==> src/rtl/grid_pkg.sv <==
// Shared geometry, widths and types for the board grid scan-out and its RAM port.
package grid_pkg;

  localparam int ORIGIN   = 50;
  localparam int CELL     = 50;
  localparam int N        = 10;
  localparam int DW       = 8;
  localparam int HW       = 12;
  localparam int OW       = 6;
  localparam int GRID_END = ORIGIN + N * CELL;

  localparam int NUM_AXES = 2;
  localparam int AX_X     = 0;
  localparam int AX_Y     = 1;

  typedef logic [6:0]    cell_addr_t;
  typedef logic [3:0]    cell_idx_t;
  typedef logic [OW-1:0] cell_off_t;
  typedef logic [HW-1:0] pix_t;

  typedef struct packed {
    logic          we;
    cell_addr_t    addr;
    logic [DW-1:0] wdata;
  } ram_cmd_t;

  function automatic cell_addr_t cell_addr(input cell_idx_t row, input cell_idx_t col);
    logic [31:0] a;
    a = 32'(row) * 32'(N) + 32'(col);
    return a[6:0];
  endfunction

endpackage

==> src/rtl/grid_axis_counter.sv <==
// One grid axis: division-free cell index / in-cell offset tracking for a pixel
// coordinate, with load at the grid origin and index saturation on the far edge.
module grid_axis_counter
  import grid_pkg::*;
(
  input  logic      clk,
  input  logic      rst_n,
  input  pix_t      pos,
  input  logic      step,
  output logic      in_range,
  output logic      on_edge,
  output cell_idx_t idx_d,
  output cell_idx_t idx_q,
  output cell_off_t off_d,
  output cell_off_t off_q
);

  always_comb begin
    in_range = (pos >= pix_t'(ORIGIN)) && (pos <= pix_t'(GRID_END));
    on_edge  = (pos == pix_t'(GRID_END));
    idx_d    = idx_q;
    off_d    = off_q;
    if (step) begin
      if (pos == pix_t'(ORIGIN)) begin
        idx_d = '0;
        off_d = '0;
      end else if (in_range) begin
        if (off_q == cell_off_t'(CELL - 1)) begin
          off_d = '0;
          // The closing edge line still belongs to the last cell.
          if (idx_q != cell_idx_t'(N - 1)) idx_d = idx_q + 4'd1;
        end else begin
          off_d = off_q + 6'd1;
        end
      end
    end
  end

  always_ff @(posedge clk or negedge rst_n) begin
    if (!rst_n) begin
      idx_q <= '0;
      off_q <= '0;
    end else begin
      idx_q <= idx_d;
      off_q <= off_d;
    end
  end

endmodule

==> src/rtl/grid_scan_controller.sv <==
// Board grid scan-out for the VGA painters plus single-port board RAM arbitration:
// video cell prefetch owns the port in its slots, game logic gets every other cycle.
module grid_scan_controller
  import grid_pkg::*;
(
  input  logic          clk,
  input  logic          rst_n,
  input  logic [11:0]   hdata,
  input  logic [11:0]   vdata,
  output logic          in_grid,
  output logic          on_line,
  output logic [3:0]    cell_col,
  output logic [3:0]    cell_row,
  output logic [5:0]    off_x,
  output logic [5:0]    off_y,
  output logic [DW-1:0] cell_data,
  output logic [6:0]    ram_addr,
  output logic          ram_we,
  output logic [DW-1:0] ram_wdata,
  input  logic [DW-1:0] ram_rdata,
  input  logic          game_req,
  input  logic          game_we,
  input  logic [6:0]    game_addr,
  input  logic [DW-1:0] game_wdata,
  output logic          game_gnt,
  output logic          game_rdata_valid,
  output logic [DW-1:0] game_rdata
);

  // Slot -> command register -> RAM output register.
  localparam int STAGES = 2;

  logic [NUM_AXES-1:0][HW-1:0] axis_pos;
  logic [NUM_AXES-1:0]         axis_step;
  logic [NUM_AXES-1:0]         axis_in;
  logic [NUM_AXES-1:0]         axis_edge;
  cell_idx_t [NUM_AXES-1:0]    axis_idx_d;
  cell_idx_t [NUM_AXES-1:0]    axis_idx_q;
  cell_off_t [NUM_AXES-1:0]    axis_off_d;
  cell_off_t [NUM_AXES-1:0]    axis_off_q;

  logic              fetch_slot;
  cell_idx_t         next_col;
  logic              in_grid_d, in_grid_q;
  logic              on_line_d, on_line_q;
  logic [DW-1:0]     cell_data_d, cell_data_q;
  ram_cmd_t          ram_cmd_d, ram_cmd_q;
  logic [STAGES-1:0] fetch_vld_d, fetch_vld_q;
  logic [STAGES-1:0] rd_vld_d, rd_vld_q;

  assign axis_pos[AX_X]  = hdata;
  assign axis_pos[AX_Y]  = vdata;
  assign axis_step[AX_X] = 1'b1;
  assign axis_step[AX_Y] = (hdata == '0);

  for (genvar a = 0; a < NUM_AXES; a++) begin : g_axis
    grid_axis_counter u_cnt (
      .clk      (clk),
      .rst_n    (rst_n),
      .pos      (axis_pos[a]),
      .step     (axis_step[a]),
      .in_range (axis_in[a]),
      .on_edge  (axis_edge[a]),
      .idx_d    (axis_idx_d[a]),
      .idx_q    (axis_idx_q[a]),
      .off_d    (axis_off_d[a]),
      .off_q    (axis_off_q[a])
    );
  end

  // Slots sit two pixels ahead of each cell boundary so the word lands on the boundary.
  always_comb begin
    fetch_slot = 1'b0;
    for (int k = 0; k < N; k++)
      if (hdata == pix_t'(ORIGIN + k * CELL - 2)) fetch_slot = 1'b1;
    fetch_slot = fetch_slot & axis_in[AX_Y] & ~axis_edge[AX_Y];
    // Before the first cell the x counter still holds the previous line's state.
    next_col = (hdata == pix_t'(ORIGIN - 2)) ? '0 : axis_idx_d[AX_X] + 4'd1;
  end

  assign game_gnt = game_req & ~fetch_slot;

  always_comb begin
    in_grid_d   = axis_in[AX_X] & axis_in[AX_Y];
    on_line_d   = in_grid_d & ((axis_off_d[AX_X] == '0) | (axis_off_d[AX_Y] == '0) |
                               axis_edge[AX_X] | axis_edge[AX_Y]);
    cell_data_d = fetch_vld_q[STAGES-1] ? ram_rdata : cell_data_q;

    ram_cmd_d    = ram_cmd_q;
    ram_cmd_d.we = 1'b0;
    if (fetch_slot) begin
      ram_cmd_d.addr = cell_addr(axis_idx_d[AX_Y], next_col);
    end else if (game_gnt) begin
      ram_cmd_d.we    = game_we;
      ram_cmd_d.addr  = game_addr;
      ram_cmd_d.wdata = game_wdata;
    end

    fetch_vld_d = {fetch_vld_q[STAGES-2:0], fetch_slot};
    rd_vld_d    = {rd_vld_q[STAGES-2:0], game_gnt & ~game_we};
  end

  always_ff @(posedge clk or negedge rst_n) begin
    if (!rst_n) begin
      in_grid_q   <= 1'b0;
      on_line_q   <= 1'b0;
      cell_data_q <= '0;
      ram_cmd_q   <= '0;
      fetch_vld_q <= '0;
      rd_vld_q    <= '0;
    end else begin
      in_grid_q   <= in_grid_d;
      on_line_q   <= on_line_d;
      cell_data_q <= cell_data_d;
      ram_cmd_q   <= ram_cmd_d;
      fetch_vld_q <= fetch_vld_d;
      rd_vld_q    <= rd_vld_d;
    end
  end

  assign in_grid          = in_grid_q;
  assign on_line          = on_line_q;
  assign cell_col         = axis_idx_q[AX_X];
  assign cell_row         = axis_idx_q[AX_Y];
  assign off_x            = axis_off_q[AX_X];
  assign off_y            = axis_off_q[AX_Y];
  assign cell_data        = cell_data_q;
  assign ram_addr         = ram_cmd_q.addr;
  assign ram_we           = ram_cmd_q.we;
  assign ram_wdata        = ram_cmd_q.wdata;
  assign game_rdata_valid = rd_vld_q[STAGES-1];
  assign game_rdata       = game_rdata_valid ? ram_rdata : '0;

endmodule

==> config.mk <==
export PLATFORM = ihp-sg13g2
export DESIGN_NAME = grid_scan_controller
export DESIGN_NICKNAME = d
export VERILOG_FILES = /design/src/rtl/grid_pkg.sv /design/src/rtl/grid_axis_counter.sv /design/src/rtl/grid_scan_controller.sv
export SDC_FILE = /design/constraint.sdc
export NUM_CORES = 1
export LEC_CHECK = 0
export BUFFER_PORTS_ARGS = -buffer_cell sg13g2_buf_2
export CAP_MARGIN = 20
export CELL_PAD_IN_SITES_DETAIL_PLACEMENT = 1
export CELL_PAD_IN_SITES_GLOBAL_PLACEMENT = 1
export CORE_UTILIZATION = 35
export CTS_BUF_LIST = sg13g2_buf_16
export CTS_CLUSTER_DIAMETER = 200
export CTS_CLUSTER_SIZE = 8
export DETAILED_ROUTE_END_ITERATION = 10
export PLACE_DENSITY_LB_ADDON = 0.1
export SETUP_SLACK_MARGIN = 0.2
export SLEW_MARGIN = 40
export SYNTH_ARGS = -nofsm -noshare
export SYNTH_HDL_FRONTEND = slang
export SYNTH_SLANG_ARGS = --single-unit
==> constraint.sdc <==
create_clock -name clk -period 6.44 [get_ports clk]
set_input_delay 1.288 -clock clk [delete_from_list [all_inputs] [get_ports clk]]
set_output_delay 1.288 -clock clk [all_outputs]
set_load 0.02 [all_outputs]
# ---- Word level (Yosys, flattened, before mapping)
# Cells that the tools add are included.
dict set report word_totals {
  mem_count 0
  output_inout_bits 56
  mem_bits_rw 0
  in_bits 51
  latchBits 0
  rom_bits 0
  elab_cells 91
  reg_bits 50
}
dict set report classes {
  n_mul 1
  n_reduce_logical 7
  n_addsub 6
  n_eq_ne 18
  n_shift 0
  muxes 31
  div 0
  n_lt_le_gt_ge 4
  n_bitwise 12
}
# cell count
set ops {}
lappend ops {{== test 12 x 9 -> 1 bit, second input constant} 5}
lappend ops {{2-to-1 mux 6 bit} 7}
lappend ops {{2-to-1 mux 4 bit} 10}
lappend ops {{== test 12 x 6 -> 1 bit, second input constant} 3}
lappend ops {{== test 12 x 8 -> 1 bit, second input constant} 3}
lappend ops {{== test 12 x 10 -> 1 bit, second input constant} 2}
lappend ops {{greater-or-equal comparator 12 x 6 -> 1 bit, second input constant} 2}
lappend ops {{<= comparator 12 x 10 -> 1 bit, second input constant} 2}
lappend ops {{2-to-1 mux 16 bit} 1}
lappend ops {{adder 4 x 1 -> 4 bit, second input constant} 3}
lappend ops {{adder 6 x 1 -> 6 bit, second input constant} 2}
lappend ops {{== test 12 x 7 -> 1 bit, second input constant} 1}
lappend ops {{== test 6 bit, second input constant} 2}
lappend ops {{logical NOT 12 bit} 1}
lappend ops {{logical NOT 6 bit} 2}
lappend ops {{2-to-1 mux 1 bit} 11}
lappend ops {{2-to-1 mux 8 bit} 1}
lappend ops {{inequality test 4 bit, second input constant} 2}
lappend ops {{adder 7 x 4 -> 7 bit} 1}
lappend ops {{2-to-1 mux 7 bit} 1}
lappend ops {{AND 1 bit} 6}
lappend ops {{multiplier 4 x 3 -> 6 bit, second input constant} 1}
lappend ops {{inverter 1 bit} 3}
lappend ops {{bitwise OR 1 bit} 3}
lappend ops {{3 further kinds} 4}

# ---- Longest topological paths before layout
# Gate-level depths: netlist of run 1.
dict set report logic_depth {
  word_depth 17
  ltp_mapped 14
}

# ---- Hierarchy
# From an unflattened synthesis of run 1, not the netlist that was laid out.
dict set report unflattened {
  cells_unflattened 387
  area_unflattened_um2 6009.1
}
# module area_each_um2 instances cells_each seq_area_each_um2
set by_module_without_submodules {}
lappend by_module_without_submodules {grid_scan_controller 3374.7 1 203 1469.7}
lappend by_module_without_submodules {grid_axis_counter 1317.2 2 92 489.9}

# ---- Least setup slack after synthesis of run 1
# OpenSTA, ideal clock, no wires.
dict set report synth_path {
  path_kind {input -> output}
  from {input port hdata[1]}
  to {output port game_gnt}
  n_path_buf 3
  cell_stages 12
  t_arrival_ns 2.537
  required_time_ns 5.152
  path_slack_ns 2.615
  cell_sequence {buf_4 -> nor2b_1 -> and4_1 -> and2_1 -> o21ai_1 -> nand3_1 -> a21o_1 -> nand3_1 -> buf_1 -> nand2_1 -> buf_1 -> inv_1}
}
dict set report synth_via {
  elab_chain_cells 15
  elab_cells_between_ends 24
}
# item line_no
set synth_lines {}
lappend synth_lines {{start, declared} grid_scan_controller.sv:8} ;# input logic [11:0] hdata,
lappend synth_lines {{== test 12 x 6 -> 1 bit} grid_scan_controller.sv:75} ;# if (hdata == pix_t'(ORIGIN + k * CELL - 2)) fetch_slot = 1'b1;
lappend synth_lines {{2-to-1 mux 1 bit (9 in series)} grid_scan_controller.sv:75}
lappend synth_lines {{2-to-1 mux 1 bit (*)} grid_scan_controller.sv:75}
lappend synth_lines {{AND 1 bit (*) (2 in series)} grid_scan_controller.sv:76} ;# fetch_slot = fetch_slot & axis_in[AX_Y] & ~axis_edge[AX_Y];
lappend synth_lines {{inverter 1 bit (no source line) (*)} -}
lappend synth_lines {{AND 1 bit (*)} grid_scan_controller.sv:81} ;# assign game_gnt = game_req & ~fetch_slot;
lappend synth_lines {{end, declared} grid_scan_controller.sv:25} ;# output logic game_gnt,
# Mark *: on every way between the ends. The rest lies on a longest branch, timed or not.

# ---- Final worst setup path of run 1
dict set report layout_path {
  from {input port vdata[3]}
  to {output port game_gnt}
}
dict set report layout_via {
  elab_chain_cells 6
  elab_cells_between_ends 9
}
# item line_no
set layout_lines {}
lappend layout_lines {{start, declared} grid_scan_controller.sv:9} ;# input logic [11:0] vdata,
lappend layout_lines {{greater-or-equal comparator 12 x 6 -> 1 bit or <= comparator 12 x 10 -> 1 bit (tied branches)} grid_axis_counter.sv:19} ;# in_range = (pos >= pix_t'(ORIGIN)) && (pos <= pix_t'(GRID_END));
lappend layout_lines {{logical AND 1 bit} grid_axis_counter.sv:19}
lappend layout_lines {{AND 1 bit} grid_scan_controller.sv:76}
lappend layout_lines {{AND 1 bit (*)} grid_scan_controller.sv:76}
lappend layout_lines {{inverter 1 bit (no source line) (*)} -}
lappend layout_lines {{AND 1 bit (*)} grid_scan_controller.sv:81}
# Marks and branches as above.

==> impl_metrics.env, run 1 <==
export IMPL_synthFlopType="dfrbpq_1"
export IMPL_routed_via_density=6.15
export IMPL_swShare_pct=19.8
export IMPL_syn_area_um2=6160
export IMPL_place_congestion=0.496
export IMPL_row_count=34
export IMPL_clock_latency_ns=0.17
export IMPL_ys_types=35
export IMPL_synth_largest_area_cell="dfrbpq_1"
export IMPL_cp_slowest_cell="a221oi_1"
export IMPL_reg2reg_to="ram_addr[4]"
export IMPL_dpl_cell_area_um2=7030
export IMPL_finalCoreUtilization_pct=44.0
export IMPL_hold_violations=0
export IMPL_avgSynthCellArea_um2=15.1
export IMPL_synthCells=407
export IMPL_fin_skew_ns=0.00813
export IMPL_antenna_found_initial=0
export IMPL_multi_input_comb_area_um2=3340
export IMPL_htreeDepth=3
export IMPL_dr_pass1_iters=4
export IMPL_nFillCells=1215
export IMPL_cpMostUsedCell="buf_2"
export IMPL_drt_drc_violations_left=0
export IMPL_cp_required_ns=5.15
export IMPL_reg2reg_depth=12
export IMPL_cts_buffers=9
export IMPL_start_util_pct=36.3
export IMPL_max_freq_ghz=0.244
export IMPL_final_layout_size_suffix_gt1_share_pct=24.6
export IMPL_wl_metal2_um=8030
export IMPL_grt_max_degree=9
export IMPL_grt_pass1_vias=3502
export IMPL_overflow=0
export IMPL_start_kind="input port"
export IMPL_antenna_cells=0
export IMPL_fin_setup_tns_ns=0
export IMPL_die_h_um=168
export IMPL_synth_warnings=1
export IMPL_drv_fanout=0
export IMPL_hold_buffers=0
export IMPL_combPwrFrac_pct=12.9
export IMPL_critical_path_class="in2out"
export IMPL_drtIter0Drc=123
export IMPL_dp_cells=510
export IMPL_fin_cells=525
export IMPL_die_area_um2=28100
export IMPL_yosys_register_bits=50
export IMPL_tightestPinTransition_ns=0.548
export IMPL_min_period_ns=4.10
export IMPL_clock_sinks=50
export IMPL_grt_pass1_wl_um=23000
export IMPL_fin_total_pwr_uw=883
export IMPL_rrSetupSlack_ns=4.09
export IMPL_taps=0
export IMPL_ioPinCount=107
export IMPL_crit_start="vdata[3]"
export IMPL_fin_hold_ws_ns=0.193
export IMPL_detailed_place_hpwl_um=12000
export IMPL_min_path_type="reg2reg"
export IMPL_clkPwrFrac_pct=34.3
export IMPL_area_growth_pct=21.2
export IMPL_worstPathCellList="buf_2 > nand2b_1 > or3_1 > a221oi_1 > nand3_1 > nand2_1 > inv_1 > buf_2"
export IMPL_rsz0062_at_grt="no"
export IMPL_p_int_uw=708
export IMPL_drt_wirelength_per_cell_um=27.7
export IMPL_yosys_top_cells_count="dfrbpq_1, nor2_1, nand2_1, a21oi_1, and2_1"
export IMPL_max_slew_margin_pct=78.1
export IMPL_vdd_drop_max_mv=1.81
export IMPL_arrival_ns=2.81
export IMPL_cts_tree="done"
export IMPL_endpoint_kind="output pin"
export IMPL_clockRootBuffer="buf_16"
export IMPL_grtUsageTotal_pct=7.00
export IMPL_die_w_um=168
export IMPL_wl_um=14600
export IMPL_cap_violations=0
export IMPL_fin_crit_sh_pct=63.7
export IMPL_power_switching_uw=175
export IMPL_worstHoldStart="rd_vld_q[0]"
export IMPL_cp_top_family="simple AND/OR/NAND/NOR gates"
export IMPL_power_leakage_nw=582
export IMPL_cts_resized=0
export IMPL_fin_area_um2=7470
export IMPL_reg2reg_from="g_axis[1].u_cnt.off_q[4]"
export IMPL_cp_num_buf_inv=3
export IMPL_whs_path_depth=0
export IMPL_setup_ws_ns=2.34
export IMPL_slew_violations=0
export IMPL_p_seq_share_pct=52.8
export IMPL_cts_setup_buffers=0
export IMPL_num_vias=3231
export IMPL_status="complete, no violations"
export IMPL_clkSlewWorstSetupHoldPaths_ns=0.02
export IMPL_netlist_area_leader_share_pct=39.8
export IMPL_coreArea_um2=17000
export IMPL_wl_metal4_um=104
export IMPL_antenna_left=0
export IMPL_syn_nets=458
export IMPL_portBuffers=106
export IMPL_setup_viol=0
export IMPL_seq_area_frac_synth_pct=39.8
export IMPL_final_seq_area_um2=2450
export IMPL_place_ws_ns=2.33
export IMPL_metal3_length_um=6430
export IMPL_min_to="rd_vld_q[1]"
export IMPL_cp_max_fo=8
export IMPL_ctsLongestPathBuffers=2
export IMPL_yosys_cell_count_top_type="dfrbpq_1"
export IMPL_synth_area_leaders="dfrbpq_1, mux2_1, a21oi_1, nor2_1, and2_1"
export IMPL_fin_nets=572
export IMPL_slowest_delay_ns=0.44
export IMPL_power_density_nw_per_um2=118
==> registers in the layout (all words and copies together) (netlist names) <==
signal	count
g_axis.u_cnt.off_q	12
cell_data	8
g_axis.u_cnt.idx_q	8
ram_wdata	8
ram_addr	7
fetch_vld_q	2
rd_vld_q	2
in_grid	1
on_line	1
ram_we	1
==> kinds of logic (layout without fill, tap and decap cells) <==
| family | Yosys count | after routing | synth area share, % |
|---|---|---|---|
| DFF | 50 | 50 | 39.8 |
| AOI/OAI and AO/OA | 86 | 86 | 15.0 |
| xor gates and xnor gates | 16 | 16 | 3.77 |
| and+or+nand+nor | 190 | 190 | 29.3 |
| buffers and inverters | 44 | 162 | 6.04 |
| muxes | 21 | 21 | 6.19 |
==> metal layers <==
metal | up-vias | GRT usage (%) | share of wire (%)
Metal2 | 1495 | 17.5 | 55
Metal3 | 29 | 11.2 | 44
Metal4 | 0 | 0 | 0.71
Metal1 | 1707 | - | -
Metal5 | - | 0 | 0
==> power by group through the flow <==
stage | Combinational (mW) | Clock, mW | Sequential [mW]
2_1_floorplan | 0.0521 | 0 | 0.481
3_3_place_gp | 0.115 | 0 | 0.468
3_5_place_dp | 0.115 | 0 | 0.470
4_1_cts | 0.117 | 0.311 | 0.467
5_1_grt | 0.125 | 0.323 | 0.470
6_report | 0.114 | 0.303 | 0.466
==> final cells by class <==
| cell class | count | share of cell area (%) |
|---|---|---|
| timing repair buffer | 125 | 14.7 |
| multi-input combinational | 313 | 44.7 |
| clock buffer | 9 | 5.47 |
| inverter | 22 | 1.85 |
| sequential | 50 | 32.8 |
| clock inverter | 6 | 0.437 |
==> how the worst max path moves through the flow <==
stage | end | slack (ns) | depth (start not counted)
final | game_gnt | 2.34 | 8
after global routing | game_gnt | 2.17 | 8
after CTS | game_gnt | 2.32 | 8
after detailed placement | game_gnt | 2.33 | 8
after global placement | game_gnt | 2.42 | 8
after floorplan | game_gnt | 2.62 | 12
==> cell usage in the layout (no fill, tap or decap), types with 14 or more instances in the layout <==
cell	n
mux2_1	21
a221oi_1	14
nand2_1	32
xnor2_1	15
and2_1	26
inv_1	26
nor2_1	35
dfrbpq_1	50
nand3_1	15
buf_1	19
a21oi_1	29
o21ai_1	23
buf_2	106
No activity file was read; power rests on OpenSTA's default activity.
==> inputs of run 2 (changes only) <==
clock period = 4.1 ns   (was 6.44 ns; I/O delays follow)
==> impl_metrics.env, run 2 (same netlist as run 1, synthesis figures left out) <==
export IMPL_rrSetupSlack_ns=1.83
export IMPL_slowest_delay_ns=0.38
export IMPL_clockRootBuffer="buf_16"
export IMPL_drv_fanout=0
export IMPL_clock_sinks=50
export IMPL_grt_pass1_vias=3549
export IMPL_endpoint_kind="flip-flop"
export IMPL_fin_crit_sh_pct=78.2
export IMPL_hold_buffers=0
export IMPL_final_cell_mix="buf_2, dfrbpq_1, nor2_1"
export IMPL_taps=0
export IMPL_antenna_found_initial=0
export IMPL_clkSlewWorstSetupHoldPaths_ns=0.02
export IMPL_ctsLongestPathBuffers=2
export IMPL_cts_setup_buffers=0
export IMPL_dr_pass1_iters=4
export IMPL_clock_latency_ns=0.16
export IMPL_arrival_ns=3.23
export IMPL_antenna_left=0
export IMPL_die_w_um=168
export IMPL_worstPathCellList="buf_2 > buf_1 > nor3_2 > nand4_1 > a21oi_2 > nand4_1 > and3_1 > inv_8 > buf_1 > nand4_1 > a221oi_1 > a221oi_1 > or3_1 > a221oi_1"
export IMPL_cp_slowest_cell="nand4_1"
export IMPL_largest_register="g_axis.u_cnt.off_q"
export IMPL_reg2reg_from="g_axis[1].u_cnt.off_q[4]"
export IMPL_num_vias=3223
export IMPL_die_h_um=168
export IMPL_cts_tree="done"
export IMPL_cap_violations=0
export IMPL_place_congestion=0.494
export IMPL_grtUsageTotal_pct=7.12
export IMPL_htreeDepth=3
export IMPL_grt_pass1_wl_um=23300
export IMPL_start_util_pct=36.3
export IMPL_antenna_cells=0
export IMPL_power_leakage_nw=588
export IMPL_cts_buffers=9
export IMPL_cts_resized=0
export IMPL_reg2reg_to="ram_addr[4]"
export IMPL_largest_reg_flops=12
export IMPL_grt_max_degree=9
export IMPL_critical_path_class="in2reg"
export IMPL_cp_max_fo=7
export IMPL_whs_path_depth=0
export IMPL_routed_via_density=6.15
export IMPL_overflow=0
export IMPL_drt_wirelength_per_cell_um=28.2
export IMPL_finalCoreUtilization_pct=44.0
export IMPL_max_slew_margin_pct=77.8
export IMPL_hold_violations=0
export IMPL_tightestPinTransition_ns=0.556
export IMPL_start_kind="input port"
export IMPL_reg2reg_depth=12
export IMPL_final_layout_size_suffix_gt1_share_pct=24.6
export IMPL_min_path_type="reg2reg"
export IMPL_die_area_um2=28100
export IMPL_min_to="fetch_vld_q[1]"
export IMPL_area_growth_pct=21.1
export IMPL_cp_required_ns=4.12
export IMPL_vdd_drop_max_mv=1.99
export IMPL_wl_um=14800
export IMPL_fin_setup_tns_ns=0
export IMPL_nFillCells=1208
export IMPL_coreArea_um2=17000
export IMPL_slew_violations=0
export IMPL_portBuffers=106
export IMPL_worstHoldStart="fetch_vld_q[0]"
export IMPL_status="complete, no violations"
export IMPL_ioPinCount=107
export IMPL_row_count=34
export IMPL_rsz0062_at_grt="no"
export IMPL_power_density_nw_per_um2=186
export IMPL_max_freq_ghz=0.312
export IMPL_drt_drc_violations_left=0
export IMPL_drtIter0Drc=116
export IMPL_detailed_place_hpwl_um=12200
export IMPL_fin_skew_ns=0.00214
export IMPL_setup_viol=0
export IMPL_final_common_cell="buf_2"
export IMPL_fin_nets=571
export IMPL_min_period_ns=3.21
## run 2: per-stage QoR
step | std cells | power, mW | worst slack, ns | hold slack [ns] | instance area (um^2)
2_1_floorplan | 407 | 0.837 | 1.21 | 0.184 | 6160
3_3_place_gp | 509 | 0.915 | 0.904 | 0.184 | 7020
3_5_place_dp | 509 | 0.919 | 0.740 | 0.185 | 7020
4_1_cts | 524 | 1.40 | 0.923 | 0.193 | 7460
5_1_grt | 524 | 1.44 | 0.606 | 0.193 | 7460
6_report | 524 | 1.39 | 0.893 | 0.192 | 7460
## run 2: how the worst max path moves through the flow
stage                     depth (start not counted)     start     endpoint  slack, ns
after floorplan                                  12  hdata[1]     game_gnt       1.21
after global placement                           14  hdata[5]  ram_addr[4]       0.90
after detailed placement                         14  hdata[5]  ram_addr[4]       0.74
after CTS                                        14  hdata[5]  ram_addr[4]       0.92
after global routing                             14  hdata[5]  ram_addr[4]       0.61
final                                            14  hdata[5]  ram_addr[4]       0.89
## run 2: routing by layer
metal / global-route usage, % / routed length [um] / vias up / share of wire [%]
Metal1: - / - / 1707 / -
Metal2: 17.7 / 8020 / 1487 / 54
Metal3: 11.4 / 6580 / 26 / 45
Metal4: 0 / 147 / 3 / 0.99
Metal5: 0 / 21 / - / 0.14
## run 2: report_power, final
group | switching (mW) | internal, mW
logic | 0.0982 | 0.0809
clock network | 0.152 | 0.323
registers | 0.0244 | 0.707
## run 2: layout make-up
class	instances	area, um^2	share of cell area [%]
Clock buffer	9	408	5.47
Inverter	22	138	1.85
Timing Repair Buffer	124	1090	14.6
Clock inverter	6	32.7	0.438
Sequential cell	50	2450	32.8
Multi-Input combinational cell	313	3340	44.8
## run 2: critical path: cells and delay by family
family	cells	cell delay, ns
AO/OA/AOI/OAI	4	0.68
buffers and inverters	4	0.38
AND/OR/NAND/NOR	6	1.35
